$ cat src/rtl/lp_scan.sv
// lp_scan: registered low-priority scanner.
//
// Captures a W-bit request vector and presents every set bit, lowest index first, one index per
// y_valid/y_ready handshake. A vector with a single set bit behaves like a plain low-priority
// encoder with one cycle of latency.
//
// Parameters:
//   W   request vector width (2..64)
//   IW  index width, must equal $clog2(W)
//
// Ports:
//   clk       rising-edge clock
//   rst_n     synchronous active-low reset
//   i         request vector, captured when in_valid && in_ready
//   in_valid  i is valid this cycle
//   in_ready  block is idle and can accept a vector (decoded from state only)
//   y         index of the current lowest set bit (0 when idle)
//   y_valid   y is valid
//   y_ready   consumer accepts y this cycle
//   last      y is the final set bit of the captured vector
//   busy      scan in progress
//   empty     one-cycle pulse after an all-zero vector is accepted
//   cnt       (LP_SCAN_COUNT_EN only) indices remaining, including the current y
//
// Optional feature macro: LP_SCAN_COUNT_EN adds the cnt output; last is then taken from cnt == 1
// instead of the single-bit test on the mask.

module lp_scan #(
  parameter int unsigned W  = 8,
  parameter int unsigned IW = 3
) (
  input  logic          clk,
  input  logic          rst_n,
  input  logic [W-1:0]  i,
  input  logic          in_valid,
  output logic          in_ready,
  output logic [IW-1:0] y,
  output logic          y_valid,
  input  logic          y_ready,
  output logic          last,
  output logic          busy,
`ifdef LP_SCAN_COUNT_EN
  output logic [IW:0]   cnt,
`endif
  output logic          empty
);

  if ((int'(IW) != $clog2(W)) || (W < 2) || (W > 64)) begin : g_param_check
    $fatal(1, "lp_scan: illegal parameters, need 2 <= W <= 64 and IW == clog2(W)");
  end

  typedef enum logic [0:0] {StIdle, StScan} state_e;

  state_e        r_state, w_state_d;
  logic [W-1:0]  r_mask, w_mask_d;
  logic [IW-1:0] r_y, w_low;
  logic          r_last, w_last_d;
  logic          r_empty, w_empty_d;

  // Next-state: the mask is the only real state besides the FSM; outputs are recomputed from the
  // next mask so that they are registered yet still track it exactly.
  always_comb begin
    w_state_d = r_state;
    w_mask_d  = r_mask;
    w_empty_d = 1'b0;
    unique case (r_state)
      StIdle: begin
        if (in_valid) begin
          if (i != '0) begin
            w_mask_d  = i;
            w_state_d = StScan;
          end else begin
            w_empty_d = 1'b1;
          end
        end
      end
      StScan: begin
        if (y_ready) begin
          w_mask_d = r_mask & ~(W'(1) << r_y);
          if (r_last) begin
            w_state_d = StIdle;
          end
        end
      end
      default: w_state_d = StIdle;
    endcase
  end

  // Lowest set bit of the next mask; scanning downward lets the lowest index win. Yields 0 for an
  // empty mask, which is the idle value of y.
  always_comb begin
    w_low = '0;
    for (int k = W - 1; k >= 0; k--) begin
      if (w_mask_d[k]) begin
        w_low = IW'(k);
      end
    end
  end

`ifdef LP_SCAN_COUNT_EN
  logic [IW:0] r_cnt, w_cnt_d, w_pop;

  always_comb begin
    w_pop = '0;
    for (int k = 0; k < W; k++) begin
      w_pop = w_pop + (IW+1)'(i[k]);
    end
  end

  always_comb begin
    w_cnt_d = r_cnt;
    if ((r_state == StIdle) && in_valid) begin
      w_cnt_d = w_pop;
    end else if ((r_state == StScan) && y_ready) begin
      w_cnt_d = r_cnt - (IW+1)'(1);
    end
  end

  assign w_last_d = (w_cnt_d == (IW+1)'(1));

  always_ff @(posedge clk) begin
    if (!rst_n) begin
      r_cnt <= '0;
    end else begin
      r_cnt <= w_cnt_d;
    end
  end

  assign cnt = r_cnt;
`else
  // Exactly one bit set: nonzero and clearing the lowest set bit leaves nothing.
  assign w_last_d = (w_mask_d != '0) && ((w_mask_d & (w_mask_d - W'(1))) == '0);
`endif

  always_ff @(posedge clk) begin
    if (!rst_n) begin
      r_state <= StIdle;
      r_mask  <= '0;
      r_y     <= '0;
      r_last  <= 1'b0;
      r_empty <= 1'b0;
    end else begin
      r_state <= w_state_d;
      r_mask  <= w_mask_d;
      r_y     <= w_low;
      r_last  <= (w_state_d == StScan) && w_last_d;
      r_empty <= w_empty_d;
    end
  end

  assign in_ready = (r_state == StIdle);
  assign y_valid  = (r_state == StScan);
  assign busy     = (r_state == StScan);
  assign y        = r_y;
  assign last     = r_last;
  assign empty    = r_empty;

endmodule

$ cat config.mk
export PLATFORM = ihp-sg13g2
export DESIGN_NAME = lp_scan
export DESIGN_NICKNAME = d
export VERILOG_FILES = /design/src/rtl/lp_scan.sv
export SDC_FILE = /design/constraint.sdc
export NUM_CORES = 1
export LEC_CHECK = 0
export BUFFER_PORTS_ARGS = -buffer_cell sg13g2_buf_2
export CAP_MARGIN = 20
export CORE_AREA = 18 18 81 84
export CTS_BUF_LIST = sg13g2_buf_8
export DETAILED_ROUTE_END_ITERATION = 16
export DIE_AREA = 0 0 99 102
export PLACE_DENSITY = 0.73
export SYNTH_ARGS = -nofsm -noshare
export SYNTH_HDL_FRONTEND = slang
export SYNTH_SLANG_ARGS = --single-unit
$ cat constraint.sdc
create_clock -name clk -period 2.6 [get_ports clk]
set_clock_uncertainty 0.2 [all_clocks]
set_input_delay 0.13 -clock clk [delete_from_list [all_inputs] [get_ports clk]]
set_output_delay 0.13 -clock clk [all_outputs]
set_load 0.05 [all_outputs]
==> results of run 1 <==
[area by class of cell]
class	instances	area (um2)
inverters	8	43.55
repair buffers	22	203.2
fillers	251	2090
clock buffers	3	70.76
multi-input cells	81	814.7
flip-flops and latches	14	685.8
tie cells	14	101.6
[report_power, final]
group / switching (uW) / internal, uW / total, uW
logic: 72.4 / 40.7 / 113
clock network: 49.4 / 85.2 / 135
registers: 6.16 / 312 / 319
total: 128 / 438 / 566
[cell usage in the layout, fill, tap and decap left out]
cell type,instances
buf_2,19
dfrbpq_1,14
tiehi,14
and2_1,12
a21oi_1,12
nor2_1,10
inv_1,8
nand2_1,7
a221oi_1,6
nand2b_1,4
a22oi_1,4
nor2b_1,3
nor2_2,3
nand3b_1,3
o21ai_1,3
buf_8,3
and3_1,2
nor4_2,2
nand3_1,2
xor2_1,2
buf_1,2
a21oi_2,1
nand2_2,1
or2_2,1
nand4_1,1
or2_1,1
nor3_1,1
dlygate4sd3_1,1
[registers in the layout, summed over array words and instances (netlist names)]
name,cells
busy,1
y,3
empty,1
r_mask,8
last,1
[metrics by stage]
| step | area, um2 | power, uW |
|---|---|---|
| detailed placement | 1833 | 432.9 |
| global placement | 1833 | 430.2 |
| floorplan | 1662 | 399.4 |
| CTS | 1920 | 570.7 |
| finish | 1920 | 566.4 |
| global route | 1920 | 593.5 |
[worst max-delay path, cell delays in order (launching register included)]
cell	delay, ns
dfrbpq_1	0.21
buf_1	0.14
nand2b_1	0.14
a21oi_2	0.08
a221oi_1	0.37
nor2_2	0.13
and2_1	0.11
a22oi_1	0.07
a21oi_1	0.07
[cell families (layout without fill, tap and decap cells)]
family                 count (synthesis)  in the layout
flip-flops                            14             14
XOR/XNOR                               2              2
other                                  1             14
AO/OA/AOI/OAI                         26             26
buffers and inverters                 10             33
AND/OR/NAND/NOR                       53             53
[path summary, 6_finish.rpt]
kind	end	from	cells after the start
setup reg to reg	last	busy	8
setup / recovery	last	busy	8
hold / removal	empty	i[5]	4
hold reg to reg	busy	last	3
[timing repair]
action / in CTS / in global routing
setup buffers: 0 / 0
hold buffers: 1 / 0
setup endpoints to repair: 0 / 0
endpoints found under the hold margin: 4 / 0
[metal layers]
layer	track usage [%]	up-vias	part of all wire, %	routed length (um)
Metal3	7.432	29	44	1402
Metal5	0	-	0	0
Metal4	0	0	4.6	148
Metal1	-	441	-	-
Metal2	12.41	373	51	1636
==> results_dict.tcl, run 1 <==
set metrics [dict create \
    grt_use_total_pct 4.839 \
    clk_pin_slew_ns 0.03 \
    ys_types 26 \
    holdCritPathClass "input pin to register" \
    ios 20 \
    endpoint_kind "register" \
    synth-seq-area-share_pct 43.75 \
    grt_pass1_vias 831 \
    synth_cells 106 \
    critPathKind "register to register" \
    cts.sinks 14 \
    insertion_delay_ns 0.13 \
    stdcell_count 142 \
    fin_nets 156 \
    viasPerCell 5.937 \
    cts_resized 0 \
    reg2reg_slack_ns 0.96 \
    initial_utilization_pct 39.10 \
    dp_cells 138 \
    status "finished, final reports clean" \
    gp_congestion 0.4898 \
    layout-drive-gt1-share_pct 21.13 \
    core_mm2 0.004010 \
    drv_fanout 0 \
    ir_worst_vdd_uv 2578 \
    routed_wl_um 3187 \
    die_y_um 102 \
    cap_violations 0 \
    post-route-period-util_pct 63.02 \
    dp_slack_ns 0.9162 \
    synthFlopType "dfrbpq_1" \
    slew_violations 0 \
    synth.most_common_cell "dfrbpq_1" \
    maxClockFrequency_ghz 0.6104 \
    synth_compound_area_share_pct 17.93 \
    tns_ns 0 \
    placementRows 17 \
    chipWidth_um 99 \
    yosys.area_share.simple_pct 32.18 \
    grt-ovfl-total 0 \
    syn_area_mm2 0.001568 \
    max_slew_margin_pct 84.86 \
    synth_comb_area_leader "simple AND/OR/NAND/NOR gates" \
    synthMuxAreaShare_pct 0 \
    antenna_found_initial 0 \
    yosys_warnings 1 \
    yosys.area.top_type "dfrbpq_1" \
    ant_nets 0 \
    cts_buffer_depth 2 \
    grt_setup_unrepaired "false" \
    finalSetupViolCount 0 \
    grt_first_pass_wirelength_um 5220 \
    diodes 0 \
    synth_area_leaders "dfrbpq_1, a21oi_1, and2_1" \
    synth_top_area_share_pct 43.75 \
    power.leakage_uw 0.1370 \
    setup_ws_ns 0.9616 \
    firstDrtPassIters 4 \
    vias 843 \
    grt_max_degree 9 \
    drc 0 \
    worst_setup_path_start_kind "register" \
    finalHoldViolCount 0 \
    synth_common_cells "dfrbpq_1, a21oi_1, and2_1" \
    cts_tree "built" \
    portBuffers 19 \
    die_area_mm2 0.01010 \
    drt_iter0_drc 51 \
    nWellTaps 0 \
    post-dp-hpwl_um 2601 \
    finalCriticalPeriod_ns 1.638 \
    cp_max_fo 5 \
    arrival_ns 1.45 \
    fin_hold_ws_ns 0.03370 \
    post_drt_wl_per_cell_um 22.44 \
    power_density_mw_per_mm2 295.1 \
    worst_pin_slew_ns 0.3795 \
    avgSynthCellArea_um2 14.79 \
    area_growth_pct 22.45 \
    synth-xor-area-share_pct 1.852 \
    critical_path_required_ns 2.41 \
    ys_ff_latch 14 \
    htree_levels 1 \
    cts_buffers 3 \
    cts_root_buf "buf_8" \
    postLayoutCoreUtil_pct 47.87 \
]
Power figures use the tool's default switching activity.
==> run 2: changes to the inputs <==
Clock period 2.6 ns to 1.6 ns, I/O delays scaled along.
==> run 2 against run 1 <==
Net effect:
- via count rose by 3.3%
- clock power is 59% higher
- total power increased by 63%
- flip-flop and latch count is the same
- first-iteration DRC count up 100%
- critical path depth is 1 lower
- worst hold slack lost 0.027 ns
- combinational power up 67%
- wire length is 3.8% higher
==> results_dict.tcl, run 2 (synthesis results as in run 1) <==
set metrics [dict create \
    p_seq_share_pct 56.2 \
    cts_buffers 3 \
    cp_max_fo 8 \
    grt_max_degree 9 \
    clk_pin_slew_ns 0.03 \
    power_density_mw_per_mm2 467.0 \
    portBuffers 19 \
    intPower_uw 715.3 \
    tns_ns 0 \
    vias 871 \
    drt_iter0_drc 102 \
    die_y_um 102 \
    post_drt_wl_per_cell_um 22.36 \
    htree_levels 1 \
    firstDrtPassIters 4 \
    largest_register_ffs 8 \
    insertion_delay_ns 0.13 \
    area_growth_pct 25.93 \
    core_mm2 0.004010 \
    antenna_found_initial 0 \
    max_slew_margin_pct 86.64 \
    layout-drive-gt1-share_pct 20.95 \
    nWellTaps 0 \
    gp_congestion 0.4536 \
    slew_violations 0 \
    cts_resized 0 \
    holdCritPathClass "input pin to register" \
    finalCriticalPeriod_ns 1.499 \
    nFillCells 235 \
    largest_register "r_mask" \
    initial_utilization_pct 39.10 \
    cts_setup_buffers 0 \
    worst_setup_path_start_kind "register" \
    cts_buffer_depth 2 \
    drc 0 \
    netSwitchingPower_uw 206.4 \
    cts_tree "built" \
    status "finished, final reports clean" \
    grt_pass1_vias 866 \
    p_comb_share_pct 20.5 \
    worst_pin_slew_ns 0.3351 \
    cap_violations 0 \
    switching_share_pct 22.39 \
    cts_root_buf "buf_8" \
    arrival_ns 1.31 \
    maxClockFrequency_ghz 0.6670 \
    layout_commonest_cell "buf_2" \
    ios 20 \
    placementRows 17 \
    final_cell_mix "buf_2, dfrbpq_1, tiehi" \
    endpoint_kind "register" \
    power.leakage_uw 0.1368 \
    post-dp-hpwl_um 2776 \
    chipWidth_um 99 \
    power_frac_clock_pct 23.3 \
    grt-ovfl-total 0 \
    grt_setup_unrepaired "false" \
    drv_fanout 0 \
    ant_nets 0 \
    die_area_mm2 0.01010 \
    reg2reg_slack_ns 0.10 \
    finalSetupViolCount 0 \
    fin_nets 162 \
    finalHoldViolCount 0 \
    viasPerCell 5.885 \
    ir_worst_vdd_uv 2281 \
    cts.sinks 14 \
    grt_first_pass_wirelength_um 5414 \
    routed_wl_um 3309 \
    post-route-period-util_pct 93.70 \
    critical_path_required_ns 1.41 \
    critPathKind "register to register" \
    grt_use_total_pct 4.839 \
    diodes 0 \
    postLayoutCoreUtil_pct 49.23 \
]
-- run 2: cell count changes in the layout (fill, tap and decap cells not counted) --
cell           delta
buf_1             +5
inv_2             +1
dlygate4sd3_1     +1
inv_1             -1
-- run 2: power groups by stage --
| stage | registers (uW) | clock network, uW | logic, uW |
|---|---|---|---|
| after CTS | 519 | 219 | 188 |
| after detailed placement | 523 | 0 | 185 |
| final | 518 | 214 | 189 |
| after global routing | 520 | 234 | 208 |
| after floorplan | 545 | 0 | 105 |
| after global placement | 523 | 0 | 178 |
-- run 2: cell type report --
type | instances | area (um2) | area share (%)
Sequential cell | 14 | 685.8 | 34.74
Multi-Input combinational cell | 81 | 814.7 | 41.27
Timing Repair Buffer | 28 | 255.8 | 12.96
Inverter | 8 | 45.36 | 2.298
Tie cell | 14 | 101.6 | 5.147
Clock buffer | 3 | 70.76 | 3.585
-- run 2: final timing paths --
path | endpoint | cells after the start | start
max reg2reg | last | 7 | busy
max | last | 7 | busy
min | empty | 3 | in_valid
min reg2reg | busy | 3 | last
-- run 2: critical path, cell delays in order, from the launching register on --
cell      delay, ns
dfrbpq_1       0.24
nand2b_1       0.15
nor2_1         0.07
a221oi_1       0.29
nor2_2         0.14
xor2_1         0.13
a22oi_1        0.09
a21oi_1        0.07
-- run 2: metal layers --
layer	wire length (um)	part of all wire, %	vias to the layer above	global-route usage, %
Metal2	1913	58	392	13.92
Metal4	141	4.3	0	0
Metal3	1254	38	31	6.243
Metal5	0	0	-	0
Metal1	-	-	448	-
-- run 2: through the flow --
stage | instances | power (uW) | hold slack, ns | instance area [um2] | setup slack (ns)
2_1_floorplan | 119 | 649.3 | -0.03829 | 1664 | 0.1028
3_3_place_gp | 143 | 701.0 | 0.08021 | 1871 | 0.1040
3_5_place_dp | 143 | 708.3 | 0.08556 | 1871 | 0.04360
4_1_cts | 148 | 925.9 | 0.0003051 | 1974 | 0.1077
5_1_grt | 148 | 962.4 | 0.01991 | 1974 | 0.001737
6_report | 148 | 921.8 | 0.006377 | 1974 | 0.1009
-- run 2: repair_timing --
action	CTS	global route
hold endpoints to repair	7	0
setup endpoints to repair	0	1
hold buffers	2	0
==> run 3: changes to the inputs <==
Settings changed: ABC_AREA set to 1.
==> run 3 against run 2 <==
Net effect:
- worst setup slack better by 0.11 ns
- fmax up 7.8%
- global-route usage barely moved
- largest power group unchanged
- cell count increased by 14%
- clock power grew 4%
==> results_dict.tcl, run 3 <==
set metrics [dict create \
    status "finished, final reports clean" \
    yosys.area.top_type "dfrbpq_1" \
    critical_path_required_ns 1.41 \
    slowest_stage "dfrbpq_1" \
    max_slew_margin_pct 92.79 \
    cts_buffer_depth 2 \
    finalSetupViolCount 0 \
    worstHoldStart "i[6]" \
    cpMostUsedCell "nor2b_1" \
    nFillCells 246 \
    yosys_warnings 1 \
    final_cell_mix "nand2_1, nor2_1, buf_2" \
    synth_top_area_share_pct 41.68 \
    stdcell_count 169 \
    core_mm2 0.004010 \
    multiInputGateArea_um2 818.3 \
    power.leakage_uw 0.1313 \
    dp_cells 164 \
    worst_setup_path_start_kind "register" \
    area_growth_pct 22.38 \
    synth-seq-area-share_pct 41.68 \
    nWellTaps 0 \
    grt_first_pass_wirelength_um 5227 \
    grt_max_degree 8 \
    critPathKind "register to register" \
    drt_iter0_drc 65 \
    syn_area_mm2 0.001646 \
    routed_wl_um 3259 \
    worst_pin_slew_ns 0.1808 \
    ant_nets 0 \
    die_y_um 102 \
    drc 0 \
    fin_nets 183 \
    grt_pass1_vias 830 \
    portBuffers 19 \
    cts_setup_buffers 0 \
    holdCritPathClass "input pin to register" \
    cts_buffers 3 \
    chipWidth_um 99 \
    tns_ns 0 \
    power_density_mw_per_mm2 450.3 \
    post-route-period-util_pct 86.95 \
    ys_ff_latch 14 \
    vias 905 \
    ios 20 \
    synth_area_leaders "dfrbpq_1, nand2_1, nor2_1" \
    synth.most_common_cell "nand2_1" \
    ir_worst_vdd_uv 2005 \
    firstDrtPassIters 4 \
    initial_utilization_pct 41.04 \
    finalHoldViolCount 0 \
    gp_congestion 0.4537 \
    largest_register "r_mask" \
    clk_pin_slew_ns 0.03 \
    drv_fanout 0 \
    cap_violations 0 \
    arrival_ns 1.20 \
    cts_root_buf "buf_8" \
    crit_buf_inv 1 \
    avgSynthCellArea_um2 12.66 \
    viasPerCell 5.355 \
    slew_violations 0 \
    ys_types 22 \
    grt-ovfl-total 0 \
    cts_tree "built" \
    maxClockFrequency_ghz 0.7188 \
    crit_chain "nor2_2 > nor2b_2 > nor2b_1 > nor2b_1 > nor2b_1 > buf_1 > nand2_1 > nand2_1 > nor2_1 > nand3_1 > nor2_1" \
    endpoint_kind "register" \
    synth_common_cells "nand2_1, nor2_1, inv_1" \
    largest_register_ffs 8 \
    antenna_found_initial 0 \
    setup.worst_path.start "busy" \
    post_drt_wl_per_cell_um 19.28 \
    placementRows 17 \
    finalCriticalPeriod_ns 1.391 \
    post-dp-hpwl_um 2778 \
    layout_commonest_cell "nand2_1" \
    insertion_delay_ns 0.13 \
    grt_use_total_pct 4.819 \
    rr_startpoint "busy" \
    critPathMaxStageDelay_ns 0.22 \
    diodes 0 \
    crit_family "simple AND/OR/NAND/NOR gates" \
    die_area_mm2 0.01010 \
    cp_max_fo 6 \
    regArea_um2 685.8 \
    synth_cells 130 \
    layout-drive-gt1-share_pct 18.93 \
    synthFlopType "dfrbpq_1" \
    grt_setup_unrepaired "false" \
    cts.sinks 14 \
    htree_levels 1 \
]
[run 3: cell count changes after synthesis, sizes merged, moves of 5 or more]
cell	previous run	this run
inv	8	18
nand2	8	27
nor2	13	29
and2	12	1
a221oi	6	0
nand3	2	8
nor2b	3	8
[run 3: layout make-up]
| cell class | count | share of cell area, % |
|---|---|---|
| Sequential cell | 14 | 34.05 |
| Multi-Input combinational cell | 95 | 40.63 |
| Inverter | 18 | 5.135 |
| Clock buffer | 3 | 3.514 |
| Timing Repair Buffer | 25 | 11.62 |
| Tie cell | 14 | 5.045 |
[run 3: what timing repair did]
item,4_1_cts,5_1_grt
resized for setup,0,0
hold buffers,2,0
endpoints found under the hold margin,4,0
[run 3: per-stage QoR]
| step | utilization, % | total power (uW) | hold slack, ns | area (um2) | setup slack (ns) |
|---|---|---|---|---|---|
| 6_report | 50.23 | 906.9 | 0.03021 | 2014 | 0.2087 |
| 5_1_grt | 50.23 | 948.0 | 0.04108 | 2014 | 0.06470 |
| 4_1_cts | 50.23 | 914.1 | 0.02450 | 2014 | 0.1962 |
| 3_5_place_dp | 47.65 | 686.4 | 0.06341 | 1911 | 0.2159 |
| 3_3_place_gp | 47.65 | 683.3 | 0.05913 | 1911 | 0.2242 |
| 2_1_floorplan | - | 637.9 | -0.03444 | 1740 | 0.01862 |
[run 3: cells by family after synthesis]
| kind of cell | synth area share [%] |
|---|---|
| buf+inv | 8.159 |
| flops | 41.68 |
| compound gates | 11.24 |
| xor+xnor | 0.8821 |
| simple gates | 37.60 |
| other cells | 0.4410 |
[run 3: path summary, 6_finish.rpt]
path	endpoint	slack [ns]	cells past startpoint
max	last	0.21	11
min	r_mask[6]	0.03	5
max reg2reg	last	0.21	11
min reg2reg	empty	0.16	1
[run 3: routing by layer]
metal / vias to the layer above / track usage (%) / share of wire (%) / routed length [um]
Metal5: - / 0 / 0 / 0
Metal1: 488 / - / - / -
Metal4: 0 / 0 / 7.7 / 251
Metal2: 381 / 13.49 / 53 / 1735
Metal3: 36 / 6.503 / 39 / 1272
[run 3: report_power, final]
| part | total, uW | switching (uW) | internal, uW |
|---|---|---|---|
| logic | 169 | 109 | 60.0 |
| clock network | 222 | 83.7 | 139 |
| registers | 516 | 11.7 | 504 |
[run 3: worst register-to-register path, stage by stage, from the launching register on]
cell      delay, ns
dfrbpq_1       0.22
nor2_2         0.10
nor2b_2        0.15
nor2b_1        0.05
nor2b_1        0.06
nor2b_1        0.09
buf_1          0.09
nand2_1        0.04
nand2_1        0.06
nor2_1         0.07
nand3_1        0.08
nor2_1         0.07
